**src/rtl/updown_counter_mod.sv**
```systemverilog
// Parametrised up/down counter with a configurable modulus.
// Supports wrap or saturate at the bounds, synchronous clamped load,
// terminal-count flags and a one-cycle wrap pulse. Intended for the
// menu/selection index beside the button debouncers.
module updown_counter_mod #(
  parameter int WIDTH    = 3,
  parameter int MAX_VAL  = (1 << WIDTH) - 1,
  parameter bit SATURATE = 1'b0
) (
  input  logic             clk,
  input  logic             reset,
  input  logic             enable,
  input  logic             up,
  input  logic             down,
  input  logic             load,
  input  logic [WIDTH-1:0] load_val,
  output logic [WIDTH-1:0] out,
  output logic             at_max,
  output logic             at_min,
  output logic             wrap
);

  // All compares and steps are done one bit wider than the count, so that
  // MAX_VAL = 2**WIDTH-1 and oversized load values never alias.
  localparam logic [WIDTH:0]   MAX_EXT  = (WIDTH+1)'(MAX_VAL);
  localparam logic [WIDTH-1:0] MAX_CNT  = MAX_EXT[WIDTH-1:0];
  localparam logic [WIDTH:0]   ONE_EXT  = (WIDTH+1)'(1);
  localparam logic [WIDTH:0]   ZERO_EXT = {(WIDTH+1){1'b0}};
  localparam logic [WIDTH-1:0] ZERO_CNT = {WIDTH{1'b0}};

  typedef enum logic [1:0] {
    OP_HOLD = 2'd0,
    OP_LOAD = 2'd1,
    OP_DEC  = 2'd2,
    OP_INC  = 2'd3
  } op_e;

  op_e              op_s;
  logic [WIDTH:0]   count_ext_s;
  logic [WIDTH:0]   load_ext_s;
  logic [WIDTH:0]   inc_ext_s;
  logic [WIDTH:0]   dec_ext_s;
  logic [WIDTH-1:0] count_nxt_s;
  logic             wrap_nxt_s;
  logic [WIDTH-1:0] count_r;
  logic             wrap_r;

  // Pick the operation for this edge: load beats down, down beats up.
  always_comb begin
    op_s = OP_HOLD;
    if (load) begin
      op_s = OP_LOAD;
    end else if (enable && down) begin
      op_s = OP_DEC;
    end else if (enable && up) begin
      op_s = OP_INC;
    end else begin
      op_s = OP_HOLD;
    end
  end

  // Widened operands and the candidate +1 / -1 results.
  always_comb begin
    count_ext_s = {1'b0, count_r};
    load_ext_s  = {1'b0, load_val};
    inc_ext_s   = count_ext_s + ONE_EXT;
    dec_ext_s   = count_ext_s - ONE_EXT;
  end

  // Next count and wrap flag, including clamping and bound handling.
  always_comb begin
    count_nxt_s = count_r;
    wrap_nxt_s  = 1'b0;
    case (op_s)
      OP_LOAD: begin
        if (load_ext_s > MAX_EXT) begin
          count_nxt_s = MAX_CNT;
        end else begin
          count_nxt_s = load_val;
        end
      end
      OP_DEC: begin
        if (count_ext_s != ZERO_EXT) begin
          count_nxt_s = dec_ext_s[WIDTH-1:0];
        end else if (SATURATE) begin
          count_nxt_s = count_r;
        end else begin
          count_nxt_s = MAX_CNT;
          wrap_nxt_s  = 1'b1;
        end
      end
      OP_INC: begin
        if (count_ext_s < MAX_EXT) begin
          count_nxt_s = inc_ext_s[WIDTH-1:0];
        end else if (SATURATE) begin
          count_nxt_s = count_r;
        end else begin
          count_nxt_s = ZERO_CNT;
          wrap_nxt_s  = 1'b1;
        end
      end
      OP_HOLD: begin
        count_nxt_s = count_r;
      end
      default: begin
        count_nxt_s = count_r;
        wrap_nxt_s  = 1'b0;
      end
    endcase
  end

  // Count and wrap registers; reset clears both immediately.
  always_ff @(posedge clk or posedge reset) begin
    if (reset) begin
      count_r <= ZERO_CNT;
      wrap_r  <= 1'b0;
    end else begin
      count_r <= count_nxt_s;
      wrap_r  <= wrap_nxt_s;
    end
  end

  assign out    = count_r;
  assign wrap   = wrap_r;
  assign at_max = (count_r == MAX_CNT);
  assign at_min = (count_r == ZERO_CNT);

endmodule

```
**config.mk**
```make
export PLATFORM = ihp-sg13g2
export DESIGN_NAME = updown_counter_mod
export DESIGN_NICKNAME = d
export VERILOG_FILES = /design/src/rtl/updown_counter_mod.sv
export SDC_FILE = /design/constraint.sdc
export NUM_CORES = 1
export LEC_CHECK = 0
export ABC_AREA = 1
export ABC_CLOCK_PERIOD_IN_PS = 800
export BUFFER_PORTS_ARGS = -buffer_cell sg13g2_buf_1
export CORE_AREA = 18 18 81 84
export DETAILED_ROUTE_END_ITERATION = 12
export DIE_AREA = 0 0 99 102
export PLACE_DENSITY = 0.32
export SYNTH_ARGS = -nofsm -noshare
export SYNTH_HDL_FRONTEND = slang
export SYNTH_SLANG_ARGS = --single-unit
```
**constraint.sdc**
```tcl
create_clock -name clk -period 0.8 [get_ports clk]
set_input_delay 0.24 -clock clk [delete_from_list [all_inputs] [get_ports clk]]
set_output_delay 0.24 -clock clk [all_outputs]
set_load 0.02 [all_outputs]
```
Word-level counts from Yosys, hierarchy flattened
Cells that the tools add are included.

Add/subtract/negate cells: 2. $lt $le $gt $ge: 2. Multiply operators: 0. Equality and inequality tests: 4. Shift operators: 0. Reductions and logical operators: 5. Div/mod/pow operators: 0. Multiplexer cells: 10. Bitwise logic cells: 0.

Operators by type and width (number): 3-bit 2-to-1 mux (3); 3-bit case mux with 3 select lines (1); 2-bit 2-to-1 mux (3); 2-bit equality test (second input constant) (2); 4-bit nonzero test (1); 3-bit by 1-bit adder with 3-bit output (second input constant) (1); 3-bit equality test (second input constant) (1); 3-bit greater-than comparator (second input constant) (1); 3-bit zero test (1); 3-bit less-than comparator (second input constant) (1); 3-bit by 1-bit subtractor with 3-bit output (second input constant) (1); 2-bit by 1-bit equality test with 1-bit output (second input constant) (1); 1-bit logical AND (2); 2-bit zero test (1); 1-bit 2-to-1 mux (2); 1-bit case mux with 2 select lines (1).

Latch bits: 0. Memories kept: 0. Bits in writable memories: 0. Register bits: 4. Output and inout port bits: 6. Memory bits (read-only): 0. Input bits: 9.

Longest topological paths before layout
Depth in word-level cells: 6. Gate-level depth with buffers: 7. Gate-level depth less buffers: 7.

Worst setup path before layout
Ideal clock, no wire load.

Path kind: register -> output. Start: register count_r[0], in the netlist out[0]. End: output at_max. Slack: -0.004 ns. Data required time: 0.560 ns. Arrival: 0.564 ns. Stages on the path, launching flop included: 3. Buffers on the path: 0. Cell sequence: dfrbpq_1 > nand3_1 > inv_1.

Word-level cells in the longest chain between the ends: 1.

Ends and longest elaborated chain: start: declaration (line 45) `logic [WIDTH-1:0] count_r;`; start signal: assignment (line 118) `count_r <= count_nxt_s;`; 3-bit equality test (line 125) `assign at_max = (count_r == MAX_CNT);`; end: declaration (line 18) `output logic at_max,`.

No other way between the ends.

Worst setup path in the final report
Same ends and word-level chain as after synthesis.

==> out/summary.txt <==
Layout area overhead: 55.6%
CP Max Fanout: 3
Worst Hold Class: input port to flip-flop
Metal4 global-route usage: 0
Pwr dens: 825 mW/mm^2
CTS Root Cell: buf_2
Final nets: 85
Ys Warns: 1
Leak: 197 nW
H-tree lvl count: 1
Syn nets: 55
Register bit total from synthesis: 4
Syn Inst Count: 46
Gr usage total: 0.0216
Metal2 Use GR: 0.0550
DRC Markers: 0
CTS Buffer Depth: 2
Die height: 102 um
ANT cells: 0
Worst-path clk slew: 0.03 ns
Most frequent cells in the layout: 18 x buf_1, 13 x nand2_1, 5 x inv_1, 5 x buf_2
Yosys cell types: 15
Unrepaired setup endpoints after global routing: true
Worst-margin pin slew: 0.108 ns
Critical Path Source Type: flip-flop
Initial DRT Pass Iterations: 3
Routed WL per cell: 17.1 um
Mean Syn Cell Area: 12.3 sq um
Starting Density: 0.142
Layout Skew: 0.00393 ns
Crit-path max cell delay: 0.20 ns
ANT nets after route: 0
Crit path cell chain: nand3_1 -> inv_1 -> buf_8
WHS: 0.284 ns
Compound-Gate Fraction of Synth Area: 0.0479
Metal3 GRT Util: 0.0334
Commonest non-fill, non-tap cell in the layout: buf_1
Slowest stage cell, crit path: dfrbpq_2
Share of layout cells above drive strength 1: 0.333
Vias in the first global route: 378
I/O pins: 15
Busiest grt layer: Metal2
Total number of vias: 337
Run status: complete, but fails checks
Clock latency on the worst-skew pair: 0.14 ns
Max Cap Viol: 0
Num CTS Buffers: 3
Port Buffers: 14
WS Path Type: flip-flop to output port
Tot Pwr: 0.729 mW
Final Cycle Share: 1.02
Tmin final: 0.816 ns
First-pass GRT wire length: 2200 um
Final setup viols: 2
Xor/xnor cell area share of the yosys netlist: 0.102
Setup ws final: -0.0155 ns
Die area: 0.0101 sq mm
Combinational family with the most area after synthesis: simple AND/OR/NAND/NOR gates
Rel. slew slack: 0.957
Max-fanout violation count: 0
Grt total ovfl: 0
# hold bufs at CTS: 0
Post-synthesis mux area share: 0
Failing checks: negative setup slack
DIE WIDTH: 99 um
Initial DRC Count: 10
GPL Wtd Cong: 0.490
DRT Wirelength: 1280 um
Crit path DAT: 0.58 ns
Largest net degree at the start of global routing: 6
Post-Syn Area: 568 sq um
Fillers: 303
Critical Path End Type: output port
Site row count: 17
Sequential-to-total area share from yosys stat: 0.345
Initial antenna violation count: 0
Core Footprint: 0.00401 sq mm
WP data required: 0.56 ns
Worst vdd ir: 1.44 mV
CTS tree: built
Fmax: 1230 MHz
Fin. Hold Viols: 0
Vias per inst: 4.49
TAP cells: 0
Sink Count: 4
Final Max Slew Viols: 0
Simple-gate area share of the yosys netlist: 0.425
[per-stage QoR]
step	area, sq um	std cells	setup WS (ns)	utilization	setup TNS [ns]
final	884	75	-0.0155	0.220	-0.0269
after global routing	884	75	-0.0778	0.220	-0.166
after CTS	826	75	-0.0297	0.206	-0.0625
after detailed placement	731	67	-0.0364	0.182	-0.0364
after global placement	731	67	-0.0440	0.182	-0.0541
after floorplan	570	46	0.0104	-	0
[cell usage after synthesis (all sizes together)]
cell type	number	area (sq um)
xor2	1	14.5
nand3	3	27.2
nor2	3	29.0
a21oi	2	18.1
nand4	1	10.9
o21ai	1	9.07
nand2	14	102
dfrbpq	4	196
nor3	1	16.3
xnor2	3	43.5
nor2b	5	56.2
inv	8	45.4
[routing by layer]
metal,vias up,wire length [um]
Metal2,136,661
Metal5,-,0
Metal3,0,618
Metal1,201,-
Metal4,0,0
[logic make-up (layout without fill, tap and decap cells)]
logic type | count (synthesis) | count (layout)
AND/OR/NAND/NOR | 27 | 27
buffers and inverters | 8 | 37
XOR/XNOR | 4 | 4
flip-flops | 4 | 4
AO/OA/AOI/OAI | 3 | 3
[flip-flops by register name, indices dropped and copies added, names as in the netlist]
name  count
out       3
wrap      1
[worst max-delay path: cells and delay by family, from the launching register on]
kind | cells | cell delay, ns
AND/OR/NAND/NOR | 1 | 0.10
flip-flops | 1 | 0.20
buffers and inverters | 2 | 0.15
[repair_timing]
item                                    CTS  global route
endpoints found under the setup margin    4             6
setup buffers                             4             1
resized for setup                         9             8
pin swaps                                 3             4
[path summary, 6_finish.rpt]
path	from	to	slack, ns	depth (start not counted)
max in group asynchronous	reset	out[1]	0.40	2
setup / recovery	out[0]	at_max	-0.02	3
min in group asynchronous	reset	out[2]	0.38	2
hold / removal	load_val[0]	out[0]	0.28	3
hold reg to reg	out[1]	out[1]	0.40	3
setup reg to reg	out[0]	out[2]	0.07	7
[layout make-up]
cell class,count,area (sq um),share of cell area
sequential,4,201,0.228
clock buffer,4,34.5,0.0390
timing repair buffer,25,265,0.300
inverter,8,49.0,0.0554
multi-input combinational,34,334,0.378
[where the power goes]
group / total, mW / switching, mW / internal (mW)
clock: 0.140 / 0.0527 / 0.0871
sequential: 0.319 / 0.0128 / 0.307
combinational: 0.269 / 0.124 / 0.145
No activity file was read; power rests on OpenSTA's default activity.
